### src/rtl/uart_rx_line_assembler.sv
// Assembles received UART bytes into a fixed-width ASCII line terminated by CR LF.
// A working buffer keeps collecting while the published line waits for acknowledgement.
module uart_rx_line_assembler #(
    parameter int parm_ascii_line_length = 35
) (
    input  logic                                  i_clk_40mhz,
    input  logic                                  i_rst_40mhz_n,
    input  logic [7:0]                            i_rx_data,
    input  logic                                  i_rx_valid,
    output logic [8*parm_ascii_line_length-1:0]   o_dat_ascii_line,
    output logic                                  o_line_valid,
    input  logic                                  i_line_ack,
    output logic                                  o_line_trunc,
    output logic                                  o_line_lost
);

    localparam int N = parm_ascii_line_length;
    localparam logic [5:0] CAP = 6'(N - 2);
    localparam logic [8*N-1:0] BLANK_WORK = {N{8'h20}};
    localparam logic [8*N-1:0] BLANK_LINE = {{(N - 2){8'h20}}, 16'h0D0A};

    typedef enum logic {
        ST_RXLINE_COLL,
        ST_RXLINE_DISC
    } state_t;

    state_t           state;
    logic [8*N-1:0]   work_line;
    logic [5:0]       work_cnt;
    logic             work_trunc;

    logic             lf_p0;
    logic             publish_p0;
    logic             drop_p0;
    logic [8*N-1:0]   image_p0;

    function automatic logic is_printable(input logic [7:0] b);
        return (b >= 8'h20) && (b <= 8'h7E);
    endfunction

    function automatic logic is_backspace(input logic [7:0] b);
        return (b == 8'h08) || (b == 8'h7F);
    endfunction

    // Byte index 0 sits in the most significant byte lane.
    function automatic logic [8*N-1:0] put_byte(input logic [8*N-1:0] line,
                                                input logic [5:0]     idx,
                                                input logic [7:0]     b);
        logic [8*N-1:0] res;
        res = line;
        for (int i = 0; i < N; i++) begin
            if (idx == 6'(i)) begin
                res[8*(N-1-i) +: 8] = b;
            end
        end
        return res;
    endfunction

    // Stage p0: decode the incoming strobe against the output handshake
    always_comb begin
        lf_p0      = i_rx_valid && (i_rx_data == 8'h0A);
        publish_p0 = lf_p0 && (!o_line_valid || i_line_ack);
        drop_p0    = lf_p0 && o_line_valid && !i_line_ack;
        image_p0   = {work_line[8*N-1:16], 16'h0D0A};
    end

    // Stage p1: working buffer, collection FSM and registered outputs
    always_ff @(posedge i_clk_40mhz or negedge i_rst_40mhz_n) begin
        if (!i_rst_40mhz_n) begin
            state            <= ST_RXLINE_COLL;
            work_line        <= BLANK_WORK;
            work_cnt         <= 6'd0;
            work_trunc       <= 1'b0;
            o_dat_ascii_line <= BLANK_LINE;
            o_line_valid     <= 1'b0;
            o_line_trunc     <= 1'b0;
            o_line_lost      <= 1'b0;
        end else begin
            o_line_lost <= drop_p0;

            if (publish_p0) begin
                o_dat_ascii_line <= image_p0;
                o_line_trunc     <= work_trunc;
                o_line_valid     <= 1'b1;
            end else if (o_line_valid && i_line_ack) begin
                o_line_valid <= 1'b0;
            end

            if (lf_p0) begin
                state      <= ST_RXLINE_COLL;
                work_line  <= BLANK_WORK;
                work_cnt   <= 6'd0;
                work_trunc <= 1'b0;
            end else if (i_rx_valid && (state == ST_RXLINE_COLL)) begin
                if (is_backspace(i_rx_data)) begin
                    if (work_cnt != 6'd0) begin
                        work_cnt  <= work_cnt - 6'd1;
                        work_line <= put_byte(work_line, work_cnt - 6'd1, 8'h20);
                    end
                end else if (is_printable(i_rx_data)) begin
                    if (work_cnt < CAP) begin
                        work_cnt  <= work_cnt + 6'd1;
                        work_line <= put_byte(work_line, work_cnt, i_rx_data);
                    end else begin
                        // Overflowing byte is dropped; the rest of the line is discarded until LF.
                        work_trunc <= 1'b1;
                        state      <= ST_RXLINE_DISC;
                    end
                end
            end
        end
    end

endmodule

### config.mk
export PLATFORM = ihp-sg13g2
export DESIGN_NAME = uart_rx_line_assembler
export DESIGN_NICKNAME = d
export VERILOG_FILES = /design/src/rtl/uart_rx_line_assembler.sv
export SDC_FILE = /design/constraint.sdc
export NUM_CORES = 1
export LEC_CHECK = 0
export BUFFER_PORTS_ARGS = -buffer_cell sg13g2_buf_4
export CORE_MARGIN = 20
export CORE_UTILIZATION = 40
export DETAILED_ROUTE_END_ITERATION = 12
export GPL_TIMING_DRIVEN = 0
export HOLD_SLACK_MARGIN = 0.02
export PLACE_DENSITY = 0.64
export SYNTH_ARGS = -nofsm -noshare
export SYNTH_HDL_FRONTEND = slang
export SYNTH_SLANG_ARGS = --single-unit
### constraint.sdc
create_clock -name i_clk_40mhz -period 1.3 [get_ports i_clk_40mhz]
set_input_delay 0.13 -clock i_clk_40mhz [delete_from_list [all_inputs] [get_ports i_clk_40mhz]]
set_output_delay 0.13 -clock i_clk_40mhz [all_outputs]
set_load 0.03 [all_outputs]
### ihp-sg13g2_excerpts/config.mk
# Some lines of ihp-sg13g2/config.mk
# A value set with ?= is a default, which the design's own settings replace.
export DONT_USE_CELLS += \
sg13g2_lgcp_1 \
sg13g2_sighold \
sg13g2_slgcp_1 \
sg13g2_dfrbp_2
export MIN_ROUTING_LAYER    ?= Metal2
export MAX_ROUTING_LAYER    ?= Metal5
### ihp-sg13g2_excerpts/tech.lef
# Some lines of ihp-sg13g2/lef/sg13g2_tech.lef
LAYER Metal2
  TYPE ROUTING ;
  DIRECTION VERTICAL ;
  PITCH 0.48 ;
  WIDTH 0.20 ;
END Metal2
LAYER Metal3
  TYPE ROUTING ;
  DIRECTION HORIZONTAL ;
  PITCH 0.42 ;
  WIDTH 0.20 ;
END Metal3
LAYER Metal4
  TYPE ROUTING ;
  DIRECTION VERTICAL ;
  PITCH 0.48 ;
  WIDTH 0.20 ;
END Metal4
LAYER Metal5
  TYPE ROUTING ;
  DIRECTION HORIZONTAL ;
  PITCH 0.42 ;
  WIDTH 0.20 ;
END Metal5
# Some lines of ihp-sg13g2/lef/sg13g2_stdcell.lef
SITE CoreSite
  CLASS CORE ;
  SIZE 0.48 BY 3.78 ;
END CoreSite
### ihp-sg13g2_excerpts/setRC.tcl
# Some lines of ihp-sg13g2/setRC.tcl
# kohm/um and pF/um, for estimates until the routed wires are extracted.
set_layer_rc -layer Metal2 -resistance 2.53519E-03 -capacitance 1.69121E-04
set_layer_rc -layer Metal3 -resistance 1.54329E-03 -capacitance 1.82832E-04
set_layer_rc -layer Metal4 -resistance 6.31424E-04 -capacitance 1.66454E-04
set_layer_rc -layer Metal5 -resistance 6.84051E-04 -capacitance 8.57431E-05
set_wire_rc -signal -resistance 2.07259E-03 -capacitance 1.73072E-04
set_wire_rc -clock -resistance 2.48603E-03 -capacitance 1.44812E-04
### ihp-sg13g2_excerpts/cells.lib
/* Excerpt of the cell library that the flow read, with its values unchanged. Cells: for some kinds
   of gate, the type with the most total area after synthesis of the first run. It also covers part
   of the worst setup path after synthesis of the first run. Some of that path's arcs have their
   delay table, with only the index points near the path's slews and loads. Where several tables fit
   an arc's edges, the slowest sets its delay; tables that set no delay on this path are left out.
   Further tables are examples, with their first few index points only. Other cells, attributes and
   tables are omitted. */
/* ihp-sg13g2/lib/sg13g2_stdcell_typ_1p20V_25C.lib */
library (sg13g2_stdcell_typ_1p20V_25C) {
  delay_model : table_lookup;
  capacitive_load_unit (1,pf);
  leakage_power_unit : "1pW";
  time_unit : "1ns";
  voltage_unit : "1V";
  nom_temperature : 25;
  nom_voltage : 1.2;
  operating_conditions (sg13g2_stdcell_typ_1p20V_25C) {
    process : 1;
    temperature : 25;
    voltage : 1.2;
  }
  power_lut_template (POWER_7x7ds1) {
    variable_1 : input_transition_time;
    variable_2 : total_output_net_capacitance;
  }
  lu_table_template (TIMING_DELAY_7x7ds1) {
    variable_1 : input_net_transition;
    variable_2 : total_output_net_capacitance;
  }
  power_lut_template (passive_POWER_7x1ds1) {
    variable_1 : input_transition_time;
  }
  cell (sg13g2_and2_1) {
    area : 9.072;
    cell_leakage_power : 137.61;
    pin (X) {
      direction : "output";
      function : "(A*B)";
      timing () {
        related_pin : "A";
        timing_sense : positive_unate;
        timing_type : combinational;
        cell_fall (TIMING_DELAY_7x7ds1) {
          index_1 ("0.0186, 0.0966, 0.174");
          index_2 ("0.001, 0.0234, 0.039");
          values ( \
            "0.0563805, 0.112298, 0.147222", \
            "0.0899375, 0.147249, 0.182314", \
            "0.110853, 0.169767, 0.205039" \
          );
        }
      }
    }
    pin (A) {
      direction : "input";
      capacitance : 0.00254256;
    }
    pin (B) {
      direction : "input";
      capacitance : 0.00253612;
    }
  }
  cell (sg13g2_buf_4) {
    area : 14.5152;
    pin (X) {
      direction : "output";
      function : "A";
      timing () {
        related_pin : "A";
        timing_sense : positive_unate;
        timing_type : combinational;
        cell_fall (TIMING_DELAY_7x7ds1) {
          index_1 ("0.0186, 0.0966, 0.174");
          index_2 ("0.001, 0.0936, 0.156");
          values ( \
            "0.0624446, 0.126646, 0.162059", \
            "0.0998451, 0.165055, 0.200625", \
            "0.124525, 0.191821, 0.227359" \
          );
        }
      }
    }
    pin (A) {
      direction : "input";
      capacitance : 0.00370215;
    }
  }
  cell (sg13g2_dfrbpq_1) {
    area : 48.9888;
    cell_leakage_power : 510.516;
    pin (Q) {
      direction : "output";
      function : "IQ";
    }
    pin (CLK) {
      direction : "input";
      capacitance : 0.00276968;
      internal_power () {
        rise_power (passive_POWER_7x1ds1) {
          index_1 ("0.0186, 0.0966");
          values ( \
            "0.0110468, 0.0106605" \
          );
        }
      }
    }
    pin (D) {
      direction : "input";
      capacitance : 0.00141962;
    }
    pin (RESET_B) {
      direction : "input";
      capacitance : 0.00508666;
    }
    ff (IQ,IQN) {
      clear : "RESET_B'";
      clocked_on : "CLK";
      next_state : "D";
    }
  }
  cell (sg13g2_mux2_1) {
    area : 18.144;
    cell_leakage_power : 246.339;
    pin (X) {
      direction : "output";
      function : "(!S*A0)+(S*A1)";
      timing () {
        related_pin : "S";
        timing_sense : negative_unate;
        timing_type : combinational;
        when : "(A0 * !A1)";
        cell_rise (TIMING_DELAY_7x7ds1) {
          index_1 ("0.0186, 0.0966");
          index_2 ("0.001, 0.0234");
          values ( \
            "0.115562, 0.184804", \
            "0.148863, 0.218209" \
          );
        }
      }
      internal_power () {
        related_pin : "S";
        rise_power (POWER_7x7ds1) {
          index_1 ("0.0186, 0.0966");
          index_2 ("0.001, 0.0234, 0.039");
          values ( \
            "0.00907677, 0.00945737, 0.00948487", \
            "0.00898543, 0.00934673, 0.00940513" \
          );
        }
      }
    }
    pin (A0) {
      direction : "input";
      capacitance : 0.00278055;
    }
    pin (A1) {
      direction : "input";
      capacitance : 0.00288461;
    }
    pin (S) {
      direction : "input";
      capacitance : 0.00505031;
    }
  }
  cell (sg13g2_nand2_1) {
    area : 7.2576;
    cell_leakage_power : 81.2456;
    pin (Y) {
      direction : "output";
      function : "!(A*B)";
    }
    pin (A) {
      direction : "input";
      capacitance : 0.00288593;
    }
    pin (B) {
      direction : "input";
      capacitance : 0.00297812;
    }
  }
  cell (sg13g2_o21ai_1) {
    area : 9.072;
    cell_leakage_power : 126.64;
    pin (Y) {
      direction : "output";
      function : "!((A1+A2)*B1)";
    }
    pin (A1) {
      direction : "input";
      capacitance : 0.00337155;
    }
    pin (A2) {
      direction : "input";
      capacitance : 0.0033406;
    }
    pin (B1) {
      direction : "input";
      capacitance : 0.00320963;
    }
  }
  cell (sg13g2_or4_1) {
    area : 14.5152;
    pin (X) {
      direction : "output";
      function : "(A+B+C+D)";
      timing () {
        related_pin : "A";
        timing_sense : positive_unate;
        timing_type : combinational;
        cell_fall (TIMING_DELAY_7x7ds1) {
          index_1 ("0.0186, 0.0966, 0.174");
          index_2 ("0.001, 0.0234");
          values ( \
            "0.186325, 0.273292", \
            "0.21251, 0.299456", \
            "0.231399, 0.318971" \
          );
        }
      }
    }
    pin (A) {
      direction : "input";
      capacitance : 0.00258785;
    }
    pin (B) {
      direction : "input";
      capacitance : 0.00249715;
    }
    pin (C) {
      direction : "input";
      capacitance : 0.00246439;
    }
    pin (D) {
      direction : "input";
      capacitance : 0.00238229;
    }
  }
}
* Word level (Yosys, flattened, before mapping)
Cells that the tools add are included.
Widths: inputs -> output; s select.
** Storage, ports and cells
- Flip-flop bits (word level) :: 538
- Input bits :: 12
- Logic and storage cells :: 328
** Cells by class
- Add/sub/neg operators :: 2
- $lt $le $gt $ge :: 3
- Eq/ne operators :: 107
- Muxes and demuxes :: 89
- Bitwise gates (word level) :: 1
- Reductions and logical operators :: 87
** Operators with widths (count)
- $mux 280 :: 6
- $mux 8 :: 70
- $reduce_and 6->1 :: 33
- $eq 6x5->1 const B :: 32
- $reduce_bool 3->1 :: 35
- $ne 3x2->1 const B :: 34
- $eq 6x4->1 const B :: 16
- $eq 6x3->1 const B :: 8
- $eq 6x6->1 const B :: 6
- $mux 6 :: 6
- $eq 6x2->1 const B :: 4
- $eq 8x4->1 const B :: 2
- $eq 6x1->1 const B :: 2
- $logic_not 6->1 :: 2
- $eq 8x7->1 const B :: 1
- $ge 8x6->1 const B :: 1
- $le 8x7->1 const B :: 1
- $reduce_and 4->1 :: 2
- $logic_and 1x1->1 :: 7
- $mux 1 :: 7
- $add 6x1->6 const B :: 1
- $lt 6x6->1 const B :: 1
- $reduce_bool 2->1 :: 3
- $reduce_bool 6->1 :: 1
- 5 further kinds :: 8

* Depth between registers and ports, before layout
Gate-level depths: netlist of the first run.
- Depth in word-level cells :: 7
- Depth in mapped cells :: 11
- Mapped depth without buffers :: 6

* Worst setup path after synthesis of the first run
No wires, ideal clock.
- Path kind :: register to register
- From :: reg work_cnt[0]
- To :: reg work_line[126]
- Arrival time :: 1.325 ns
- Data required time :: 1.177 ns
- Path slack :: -0.148 ns
- Stages on the path, launching flop included :: 10
- Path buffers :: 3
- Clock period less this slack :: 1.448 ns
- Cell sequence :: dfrbpq_1 buf_8 or4_1 buf_4 mux2_1 nor2_2 and2_1 a221oi_1 buf_2 mux2_1
** Between the ends
- Longest elaborated chain between the ends :: 4
- Elaborated cells on any way between the ends :: 10
- Classes of those cells :: 1 x add/sub; 1 x order compare; 4 x eq/ne; 4 x reduce/logical
** Ends and longest elaborated chain
- start, declared :: RTL line 29 : logic [5:0] work_cnt;
- start signal, assigned :: RTL line 97 : work_cnt <= work_cnt - 6'd1;
- start signal, assigned :: RTL line 102 : work_cnt <= work_cnt + 6'd1;
- $sub 6x1->6 :: RTL line 98 : work_line <= put_byte(work_line, work_cnt - 6'd1, 8'h20);
- $eq 6x5->1 :: RTL line 52 : if (idx == 6'(i)) begin
- $ne 3x2->1 (no line)
- $reduce_and 6->1 (no line) (*)
- end signal, assigned :: RTL line 98
- end signal, assigned :: RTL line 103 : work_line <= put_byte(work_line, work_cnt, i_rx_data);
- end, declared :: RTL line 28 : logic [8*N-1:0] work_line;
Mark *: on every way between the ends. The rest lies on a longest branch, timed or not.
A chain may end at the register's enable or synchronous reset.

* Final worst setup path of the first run
- From :: reg work_cnt[1]
- To :: reg work_line[208]
** Between the ends
- Longest elaborated chain between the ends :: 4
- Elaborated cells on any way between the ends :: 10
- Classes of those cells :: 1 x add/sub; 1 x order compare; 4 x eq/ne; 4 x reduce/logical
** Ends and longest elaborated chain (RTL line)
- $sub 6x1->6 :: 98
- $eq 6x4->1 :: 52
- $ne 3x2->1 (no line)
- $reduce_and 6->1 (no line) (*)
Marked as above.

* Cells and area after synthesis of the first run, for the excerpt's cell types
** Instances and area
- dfrbpq_1 :: count 538, area 26356.0 um^2
- mux2_1 :: count 404, area 7330.2 um^2
- o21ai_1 :: count 91, area 825.6 um^2
- and2_1 :: count 89, area 807.4 um^2
- nand2_1 :: count 91, area 660.4 um^2
- buf_4 :: count 21, area 304.8 um^2
- or4_1 :: count 5, area 72.6 um^2
- other types (28) :: count 442, area 4051.3 um^2
- total :: count 1681, area 40408.2 um^2

* Worst setup path after synthesis of the first run, arc by arc
No wires, ideal clock.
** Launch
- Path kind :: register to register
- Launch clock arrival :: 0.0000 ns
** Arcs
- dfrbpq_1 :: pins CLK->Q, edge in and out rise->fall, input slew 0.0000 ns, fanout 1, load capacitance 0.0084 pF, cell delay 0.1635 ns, output arrival 0.1635 ns
- buf_8 :: pins A->X, edge in and out fall->fall, input slew 0.0358 ns, fanout 10, load capacitance 0.0297 pF, cell delay 0.0814 ns, output arrival 0.2449 ns
- or4_1 :: pins A->X, edge in and out fall->fall, input slew 0.0272 ns, fanout 1, load capacitance 0.0036 pF, cell delay 0.1991 ns, output arrival 0.4440 ns
- buf_4 :: pins A->X, edge in and out fall->fall, input slew 0.0438 ns, fanout 6, load capacitance 0.0222 pF, cell delay 0.0894 ns, output arrival 0.5333 ns
- mux2_1 :: pins S->X, edge in and out fall->rise, input slew 0.0326 ns, fanout 5, load capacitance 0.0181 pF, cell delay 0.1745 ns, output arrival 0.7078 ns
- nor2_2 :: pins A->Y, edge in and out rise->fall, input slew 0.0887 ns, fanout 4, load capacitance 0.0115 pF, cell delay 0.0657 ns, output arrival 0.7735 ns
- and2_1 :: pins A->X, edge in and out fall->fall, input slew 0.0424 ns, fanout 3, load capacitance 0.0089 pF, cell delay 0.0864 ns, output arrival 0.8599 ns
- a221oi_1 :: pins A2->Y, edge in and out fall->rise, input slew 0.0394 ns, fanout 1, load capacitance 0.0027 pF, cell delay 0.1415 ns, output arrival 1.0015 ns
- buf_2 :: pins A->X, edge in and out rise->rise, input slew 0.1041 ns, fanout 8, load capacitance 0.0383 pF, cell delay 0.1539 ns, output arrival 1.1554 ns
- mux2_1 :: pins S->X, edge in and out rise->fall, input slew 0.0886 ns, fanout 1, load capacitance 0.0014 pF, cell delay 0.1699 ns, output arrival 1.3252 ns
** End of the path
- Arrival time :: 1.3252 ns
- Data required time :: 1.1770 ns
- Path slack :: -0.1483 ns

==> results.cfg, run 1 <==
[status]
status = finished with violations
violations = fanout limit, setup timing

[timing]
fin_tns_setup_ns = -78.96
fin_crit_sh = 1.29
tightest_slew_ns = 0.419
rsz0062_at_grt = yes
hold-worst-slack_ns = 0.142
fmax_mhz = 595
finalHoldViolations = 0
max_slew_margin = 0.833
drv_fanout = 1
min_period_ns = 1.68
worst_slack_ns = -0.382
fin_skew_ns = 0.0398
maxSlewViolCount = 0
setup_violations = 488

[critical_path]
critical_path_class = reg -> reg
worst-path-max-fanout = 4
crit_required_ns = 1.50
critPathLaunchType = flop
arrival_ns = 1.89
r2r-end = work_line[208]
timing.rr.start = work_cnt[1]
ff2ff_path_depth = 11
endpoint_kind = flop
r2r_slack_ns = -0.38

[grt]
grt_pass1_wl_um = 146000
grtUsageTotal = 0.105
grt_max_degree = 17
antenna_found_initial = 0
grt_pass1_vias = 17000
grt_remaining_overflow = 0

[placed_design]
dpl_worst_slack_ns = -1.49
io_buffers = 276
dp_hpwl_um = 78100
gp_congestion = 0.561

[synthesis]
synth-seq-area-share = 0.652
synthMuxAreaShare = 0.181
syn-cell-area_sq_um = 40400
syn-instance-count = 1681
synth_xor_area_frac = 0.00108
synth_seq_cells = 538
ys_types = 35
synth_comb_area_leader = multiplexers
synth_compound_area_frac = 0.0527
synth_warnings = 1
avgSynthCellArea_sq_um = 24.0
synth-simple-area-share = 0.0704

[power_and_ir_drop]
finalPower_mw = 40.6
p_leak_nw = 3350
pwr_density_cell_nw_per_um2 = 741
vdd_drop_max_mv = 23.2

[floorplanning]
nWellTaps = 0
dieArea_sq_um = 128000
rows = 83
chipWidth_um = 358
ios = 295
dieHeight_um = 358
core-area_sq_um = 99500
start_util = 0.406

[cells_and_area]
n_antenna_cell = 0
final_cell_mix = 533 x dfrbpq_1, 401 x mux2_1, 312 x buf_4
layout-drive-gt1-share = 0.292
final_common_cell = dfrbpq_1
fillers = 4854
area_growth_syn_to_layout_pct = 35.6
fin_nets = 2471
final_util = 0.551

[routing]
metal4_length_um = 4790
drc = 0
ant_nets = 0
drt-metal2-wl_um = 45900
drt_iter0_drc = 942
post_drt_wl_per_cell_um = 42.4
dr.pass1.iters = 5
metal3_length_um = 53700
vias_per_cell = 6.39
drt_wl_total_um = 105000
vias = 15800

[clocking]
clkTransAtPathRegs_ns = 0.03
worstSkewPairLatency_ns = 0.36
cts_tree = done
numClockSinks = 538
cts-root-buf = buf_16
cts_inserted_buffers = 85
ctsLongestPathBuffers = 3
htree_levels = 4

[worst_hold_path]
hold_depth = 4
hold_path_class = in -> reg
hold_end = work_line[114]
holdCritStartpoint = i_rx_data[2]

[run]
drv_cap = 0
==> worst max path at each step <==
stage	from	end	slack, ns	cells after the start
detailed placement	i_rx_data[6]	o_dat_ascii_line[172]	-1.49	12
CTS	work_cnt[3]	work_line[122]	-0.32	8
finish	work_cnt[1]	work_line[208]	-0.38	11
global placement	i_rst_40mhz_n	o_dat_ascii_line[194]	-2.53	1
floorplan	work_cnt[0]	work_line[97]	-0.13	8
global route	work_cnt[1]	work_line[208]	-0.54	11
==> layer usage <==
metal | part of all wire | track usage | vias up
Metal1 | - | - | 7738
Metal2 | 0.44 | 0.217 | 7449
Metal3 | 0.51 | 0.196 | 558
Metal4 | 0.046 | 0.00713 | 49
Metal5 | 0.0040 | 0.000374 | -
==> registers in the layout, summed over array words and instances, names as in the netlist <==
name	flops
o_dat_ascii_line	264
o_line_valid	1
work_cnt	6
o_line_lost	1
work_line	264
work_trunc	1
o_line_trunc	1
==> cell usage after synthesis, drive strengths merged <==
cell | number | area share
buf | 145 | 0.034
inv | 61 | 0.0082
a21oi | 45 | 0.011
dfrbpq | 538 | 0.65
nand2b | 16 | 0.0037
nand2 | 97 | 0.018
or3 | 3 | 0.00094
nor2 | 49 | 0.0089
nor3 | 14 | 0.0035
tiehi | 1 | 0.00018
a21o | 46 | 0.014
nand4 | 2 | 0.00054
or4 | 5 | 0.0018
a221oi | 12 | 0.0043
tielo | 1 | 0.00018
and3 | 9 | 0.0028
nor4 | 5 | 0.0016
xnor2 | 3 | 0.0011
nand3 | 23 | 0.0052
mux2 | 404 | 0.18
or2 | 4 | 0.00090
o21ai | 91 | 0.020
a22oi | 8 | 0.0021
nor2b | 8 | 0.0018
and2 | 89 | 0.020
and4 | 2 | 0.00072
==> worst max-delay path, stage by stage (launching register included) <==
cell and delay [ns]:
dfrbpq_2 0.18, buf_1 0.10, buf_8 0.10, or3_1 0.19, nand4_1 0.08, buf_2 0.10
buf_1 0.08, nor2_2 0.04, a22oi_1 0.15, buf_2 0.13, and2_2 0.17, mux2_1 0.18
==> what timing repair did <==
item | 4_1_cts | 5_1_grt
setup buffers | 191 | 67
setup endpoints to repair | 534 | 506
pin swaps | 119 | 49
hold buffers | 5 | 2
resized for setup | 317 | 72
hold endpoints to repair | 7 | 4
cloned | 0 | 0
==> area by class of cell <==
cell class              count  area [sq um]  area share
flip-flops and latches    538         26400       0.481
multi-input cells         935         12700       0.232
repair buffers            691          8870       0.162
clock buffers              98          4450      0.0811
plain buffers             131          1950      0.0355
inverters                  61           332     0.00606
tie cells                  16           116     0.00212
==> cells by family (layout without fill, tap and decap cells) <==
logic type	Yosys count	after routing
AO/OA/AOI/OAI	202	202
other	2	16
buffers and inverters	206	981
flip-flops	538	538
AND/OR/NAND/NOR	326	326
multiplexers	404	404
XOR/XNOR	3	3
==> power breakdown <==
group | internal (mW) | switching [mW] | total (mW)
combinational | 0.592 | 0.942 | 1.54
clock | 10.9 | 5.17 | 16.1
sequential | 22.8 | 0.154 | 23.0
==> per-stage QoR <==
stage	instance area, sq um	instances
2_1_floorplan	40800	1695
3_3_place_gp	44800	1971
3_5_place_dp	46200	2156
4_1_cts	53600	2413
5_1_grt	54800	2470
6_report	54800	2470
Note: power is estimated with default switching activity, not from simulation.
==> run 2, diff against run 1 <==
--- a/config.mk
+++ b/config.mk
@@ -5,13 +5,14 @@
 export SDC_FILE = /design/constraint.sdc
 export NUM_CORES = 1
 export LEC_CHECK = 0
+export ABC_AREA = 1
 export BUFFER_PORTS_ARGS = -buffer_cell sg13g2_buf_4
 export CORE_MARGIN = 20
 export CORE_UTILIZATION = 40
 export DETAILED_ROUTE_END_ITERATION = 12
 export GPL_TIMING_DRIVEN = 0
 export HOLD_SLACK_MARGIN = 0.02
-export PLACE_DENSITY = 0.64
+export PLACE_DENSITY = 0.63
 export SYNTH_ARGS = -nofsm -noshare
 export SYNTH_HDL_FRONTEND = slang
 export SYNTH_SLANG_ARGS = --single-unit
==> run 2 against run 1 <==
Compared with the run above: the run still ends with fanout limit, setup timing unresolved; synthesized cell count increased by 26%; worst setup slack got worse by 0.045 ns; clock-buffer cell count unchanged; clock power about the same; flip-flop and latch count unchanged; hold slack got worse by 0.0051 ns; power increased by 5.0%; clock skew decreased by 0.030 ns; non-clock buffer count decreased by 50; routed wire length increased by 1.4%.
==> results.cfg, run 2 <==
[timing]
max_slew_margin = 0.824
fin_crit_sh = 1.33
worst_slack_ns = -0.427
min_period_ns = 1.73
fmax_mhz = 579
setup_violations = 270
finalHoldViolations = 0
rsz0062_at_grt = yes
drv_fanout = 1
tightest_slew_ns = 0.440
fin_skew_ns = 0.00995
maxSlewViolCount = 0

[critical_path]
path_common_cell = buf_8
slowest_delay_ns = 0.20
critPathLaunchType = flop
cp_top_family = buffers and inverters
crit_required_ns = 1.52
cp.depth = 16
ff2ff_path_depth = 16
cp_cell_sequence = buf_8 > inv_8 > buf_8 > nand4_1 > buf_4 > nand2_2 > buf_1 > buf_4 > buf_8 > nand3_1 > buf_4 > nand2_2 > buf_8 > buf_1 > nand4_1 > nand2_2
worst-path-max-fanout = 8
critical_path_class = reg -> reg
endpoint_kind = flop
arrival_ns = 1.94
crit_buf_inv = 10
critPathSlowestCell = dfrbpq_2

[cells_and_area]
top_regs = o_dat_ascii_line (264), work_line (264), work_cnt (6)
layout-drive-gt1-share = 0.396
final_cell_mix = 535 x dfrbpq_1, 391 x nand2_2, 328 x buf_4
area_growth_syn_to_layout_pct = 32.6
final_common_cell = dfrbpq_1
fin_nets = 2809
n_antenna_cell = 0

[floorplanning]
start_util = 0.405
dieArea_sq_um = 133000
dieHeight_um = 365
core-area_sq_um = 104000
ios = 295
chipWidth_um = 365
rows = 85
nWellTaps = 0

[worst_hold_path]
hold_path_class = in -> reg
hold_depth = 4

[run]
drv_cap = 0

[synthesis]
avgSynthCellArea_sq_um = 20.0
synth_seq_cells = 538
synth_common_cells = 538 x dfrbpq_1, 523 x nand2_1, 209 x mux2_1, 150 x nand2_2, 94 x nand3_1
syn-instance-count = 2115
synth_top_area_share = 0.623
synth-seq-area-share = 0.623
synth_warnings = 1
synthFlopType = dfrbpq_1
synth_top_cells_by_area = dfrbpq_1 62%, nand2_1 9.0%, mux2_1 9.0%
yosysMostFrequentCell = dfrbpq_1
ys_types = 32
syn-cell-area_sq_um = 42300
synth_top_area_cell = dfrbpq_1

[status]
violations = fanout limit, setup timing
status = finished with violations

[clocking]
ctsLongestPathBuffers = 3
numClockSinks = 538
clkTransAtPathRegs_ns = 0.03
cts-root-buf = buf_16
cts_tree = done
htree_levels = 4
worstSkewPairLatency_ns = 0.34
cts_inserted_buffers = 85

[routing]
drt_iter0_drc = 1025
drt_wl_total_um = 106000
vias_per_cell = 6.18
ant_nets = 0
post_drt_wl_per_cell_um = 37.9
dr.pass1.iters = 5
vias = 17400
drc = 0

[placed_design]
dp_hpwl_um = 80600
dpl_worst_slack_ns = -1.33
gp_congestion = 0.538
io_buffers = 278

[power_and_ir_drop]
swShare = 0.171
pwr_density_cell_nw_per_um2 = 762
finalPower_mw = 42.7
vdd_drop_max_mv = 29.4
internal_power_mw = 35.4
clkPwrFrac = 0.377
seqPwrFrac = 0.540
p_leak_nw = 3540
pwr-share-comb = 0.082
power.net_switching_mw = 7.29

[grt]
grt_pass1_vias = 18200
grtUsageTotal = 0.101
grt_remaining_overflow = 0
antenna_found_initial = 0
grt_pass1_wl_um = 150000
grt_max_degree = 17
[run 2: layer usage]
layer	track usage	routed length, um	vias to the layer above
Metal1	-	-	8657
Metal2	0.241	54700	8335
Metal3	0.169	48600	372
Metal4	0.00210	2990	2
Metal5	0	9	-
[run 2: worst paths after layout]
path                            slack, ns                     to      startpoint
worst min register to register       0.27         work_line[111]  work_line[111]
worst min-delay path                 0.14            o_line_lost      i_line_ack
worst max register to register      -0.43         work_line[134]     work_cnt[2]
min in group asynchronous            0.26            work_cnt[2]   i_rst_40mhz_n
worst max-delay path                -0.43         work_line[134]     work_cnt[2]
max in group asynchronous            0.05  o_dat_ascii_line[239]   i_rst_40mhz_n
[run 2: worst min-delay path: stages]
cell and delay [ns]:
buf_4 0.06, nand2b_2 0.11, buf_1 0.09, nor2_1 0.04
[run 2: power groups by stage]
stage / combinational [mW] / clock (mW) / sequential [mW]
after CTS: 3.00 / 16.2 / 23.0
final: 3.51 / 16.1 / 23.1
after global routing: 3.73 / 16.8 / 23.1
after floorplan: 1.44 / 0 / 23.2
after detailed placement: 2.52 / 0 / 23.2
after global placement: 2.27 / 0 / 23.4
[run 2: through the flow]
step	setup TNS [ns]	cell area [sq um]	hold WS [ns]	instances	utilization
5_1_grt	-113.91	56000	0.0996	2808	0.538
3_3_place_gp	-1407.11	46800	0.260	2407	0.449
4_1_cts	-122.77	54100	0.0673	2757	0.519
3_5_place_dp	-440.12	48200	0.265	2601	0.462
6_report	-90.79	56000	0.137	2808	0.538
2_1_floorplan	-19.03	42800	0.227	2129	-
[run 2: layout make-up]
cell class / instances / area [sq um]
clock buffers: 98 / 4450
flip-flops and latches: 538 / 26400
plain buffers: 173 / 2510
multi-input cells: 1285 / 14100
tie cells: 16 / 116
inverters: 99 / 731
repair buffers: 599 / 7820
fillers: 5371 / 48200
[run 2: repair_timing]
| action | in CTS | in global routing |
|---|---|---|
| pin swaps | 36 | 78 |
| endpoints found under the hold margin | 1 | 0 |
| endpoints found under the setup margin | 555 | 560 |
| hold buffers | 1 | 0 |
| gates resized for setup | 192 | 337 |
| setup buffers | 61 | 80 |
| cloned | 0 | 0 |
[run 2: logic make-up after synthesis]
kind of cell / Yosys count / share of synthesized area
DFF: 538 / 0.623
muxes: 209 / 0.0897
other: 2 / 0.000343
AOI/OAI and AO/OA: 84 / 0.0182
buffers and inverters: 290 / 0.0697
xor gates and xnor gates: 4 / 0.00137
and+or+nand+nor: 988 / 0.197
==> run 3, diff against run 2 <==
--- a/config.mk
+++ b/config.mk
@@ -6,7 +6,9 @@
 export NUM_CORES = 1
 export LEC_CHECK = 0
 export ABC_AREA = 1
+export ABC_CLOCK_PERIOD_IN_PS = 1300
 export BUFFER_PORTS_ARGS = -buffer_cell sg13g2_buf_4
+export CORE_ASPECT_RATIO = 0.5
 export CORE_MARGIN = 20
 export CORE_UTILIZATION = 40
 export DETAILED_ROUTE_END_ITERATION = 12
==> run 3 against run 2 <==
Compared with the run above: register-to-register slack got worse by 0.09 ns; combinational power fell by 19%; the run still ends with fanout limit, setup timing unresolved; highest routed layer unchanged; clock-buffer cell count is the same.
==> results.cfg, run 3 (synthesized netlist as in run 2, its figures left out) <==
[status]
status = finished with violations
violations = fanout limit, setup timing

[routing]
drt_wl_total_um = 99200
post_drt_wl_per_cell_um = 36.6
vias = 16700
dr.pass1.iters = 5
drt_iter0_drc = 803
drt-metal2-wl_um = 54600
ant_nets = 0
vias_per_cell = 6.17
drc = 0
metal4_length_um = 2770
metal3_length_um = 41800

[power_and_ir_drop]
p_leak_nw = 3630
power.net_switching_mw = 7.00
vdd_drop_max_mv = 45.5
internal_power_mw = 35.0
clkPwrFrac = 0.384
seqPwrFrac = 0.549
pwr-share-comb = 0.067
pwr_density_cell_nw_per_um2 = 785
swShare = 0.167

[placed_design]
gp_congestion = 0.493
dpl_worst_slack_ns = -1.16
io_buffers = 278
placed_cells = 2599
dp_hpwl_um = 76000
post_dp_cell_area_sq_um = 48200

[clocking]
numClockSinks = 538
cts-root-buf = buf_16
cts_tree = done
cts_inserted_buffers = 85
clkTransAtPathRegs_ns = 0.03
htree_levels = 4
ctsLongestPathBuffers = 3
worstSkewPairLatency_ns = 0.33

[timing]
worst_slack_ns = -0.518
maxSlewViolCount = 0
min_period_ns = 1.82
drv_fanout = 1
fmax_mhz = 550
finalHoldViolations = 0
fin_crit_sh = 1.40
rsz0062_at_grt = yes
fin_skew_ns = 0.0109
tightest_slew_ns = 0.389
max_slew_margin = 0.845
hold-worst-slack_ns = 0.0792
setup_violations = 430

[critical_path]
timing.rr.start = work_cnt[1]
critPathSlowestCell = nand4_1
cp_cell_sequence = buf_4 > buf_8 > nor2_2 > nand4_1 > buf_1 > nand2_1 > nand2_2 > buf_8 > buf_16 > buf_16 > nand3_1 > buf_2 > nand2_2 > buf_8 > nand3_1 > buf_8 > nand2_2 > nand2_2
critPathLaunchType = flop
endpoint_kind = flop
slowest_delay_ns = 0.24
arrival_ns = 2.03
worst-path-max-fanout = 8
ff2ff_path_depth = 18
r2r_slack_ns = -0.52
crit_required_ns = 1.51
r2r-end = work_line[138]
critical_path_class = reg -> reg

[floorplanning]
dieHeight_um = 270
rows = 60
nWellTaps = 0
chipWidth_um = 500
start_util = 0.406
core-area_sq_um = 104000
ios = 295
dieArea_sq_um = 135000

[cells_and_area]
layout-drive-gt1-share = 0.300
design_area_sq_um = 53400
final_cell_mix = 536 x dfrbpq_1, 466 x nand2_1, 313 x buf_4
n_antenna_cell = 0
top_regs = o_dat_ascii_line (264), work_line (264), work_cnt (6)
fillers = 5585
fin_cells = 2714
final_common_cell = dfrbpq_1
seqCellArea_sq_um = 26400
fin_nets = 2715
multi_input_area_sq_um = 13300
area_growth_syn_to_layout_pct = 26.4

[grt]
grt_remaining_overflow = 0
antenna_found_initial = 0
grt_max_degree = 17
grt_pass1_wl_um = 143000
grtUsageTotal = 0.0932
grt_pass1_vias = 17500

[worst_hold_path]
holdCritStartpoint = i_line_ack
hold_path_class = in -> reg
hold_end = o_line_lost
hold_depth = 3

[run]
drv_cap = 0
## run 3: cell count changes in the layout (fill, tap and decap cells not counted), moves of 8 or more
cell     delta
buf_16      -8
buf_2      -26
buf_4      -15
buf_8      -38
nand2_1   +184
nand2_2   -184
nor2_1     +12
nor2_2     -12
## run 3: worst max-delay path by stage
stage	startpoint	depth (start not counted)	slack (ns)	end
after floorplan	work_cnt[0]	13	-0.12	work_line[133]
after global placement	i_rst_40mhz_n	1	-2.87	work_line[166]
after detailed placement	i_rx_data[0]	18	-1.16	work_line[115]
after CTS	work_cnt[2]	16	-0.47	work_line[240]
after global routing	work_cnt[1]	18	-0.57	work_line[139]
final	work_cnt[1]	18	-0.52	work_line[138]
## run 3: routing by layer
layer / GRT usage / share of wire / vias to the layer above
Metal1: - / - / 8470
Metal2: 0.237 / 0.55 / 7890
Metal3: 0.143 / 0.42 / 363
Metal4: 0.00289 / 0.028 / 9
Metal5: 0 / 0.00081 / -
## run 3: worst max-delay path, delay by kind of cell (launching register included)
family | cells | cell delay [ns]
buf+inv | 9 | 0.82
simple gates | 9 | 0.67
flops | 1 | 0.19
## run 3: power groups by stage
stage | sequential [mW] | combinational, mW | clock [mW]
after CTS | 23.0 | 2.77 | 16.2
after global placement | 23.4 | 2.29 | 0
after detailed placement | 23.2 | 2.49 | 0
after global routing | 23.1 | 3.02 | 16.8
after floorplan | 23.2 | 1.44 | 0
final | 23.0 | 2.83 | 16.1
## run 3: per-stage QoR
step / util / TNS, ns / power (mW)
finish: 0.513 / -119.37 / 42.0
global route: 0.513 / -175.70 / 42.9
CTS: 0.511 / -120.85 / 42.0
detailed placement: 0.463 / -428.96 / 25.7
global placement: 0.449 / -1457.45 / 25.7
floorplan: - / -19.03 / 24.7
## run 3: area by class of cell
cell class,instances,area share
timing repair buffer,491,0.113
clock buffer,98,0.0832
buffer,187,0.0474
tie,16,0.00217
inverter,99,0.0125
sequential,538,0.493
multi-input combinational,1285,0.249
## run 3: timing repair
| action | in CTS | in global routing |
|---|---|---|
| hold buffers | 1 | 0 |
| setup buffers | 17 | 8 |
| setup endpoints to repair | 554 | 648 |
| pin swaps | 18 | 13 |
| resized for setup | 106 | 36 |
| hold endpoints to repair | 1 | 0 |
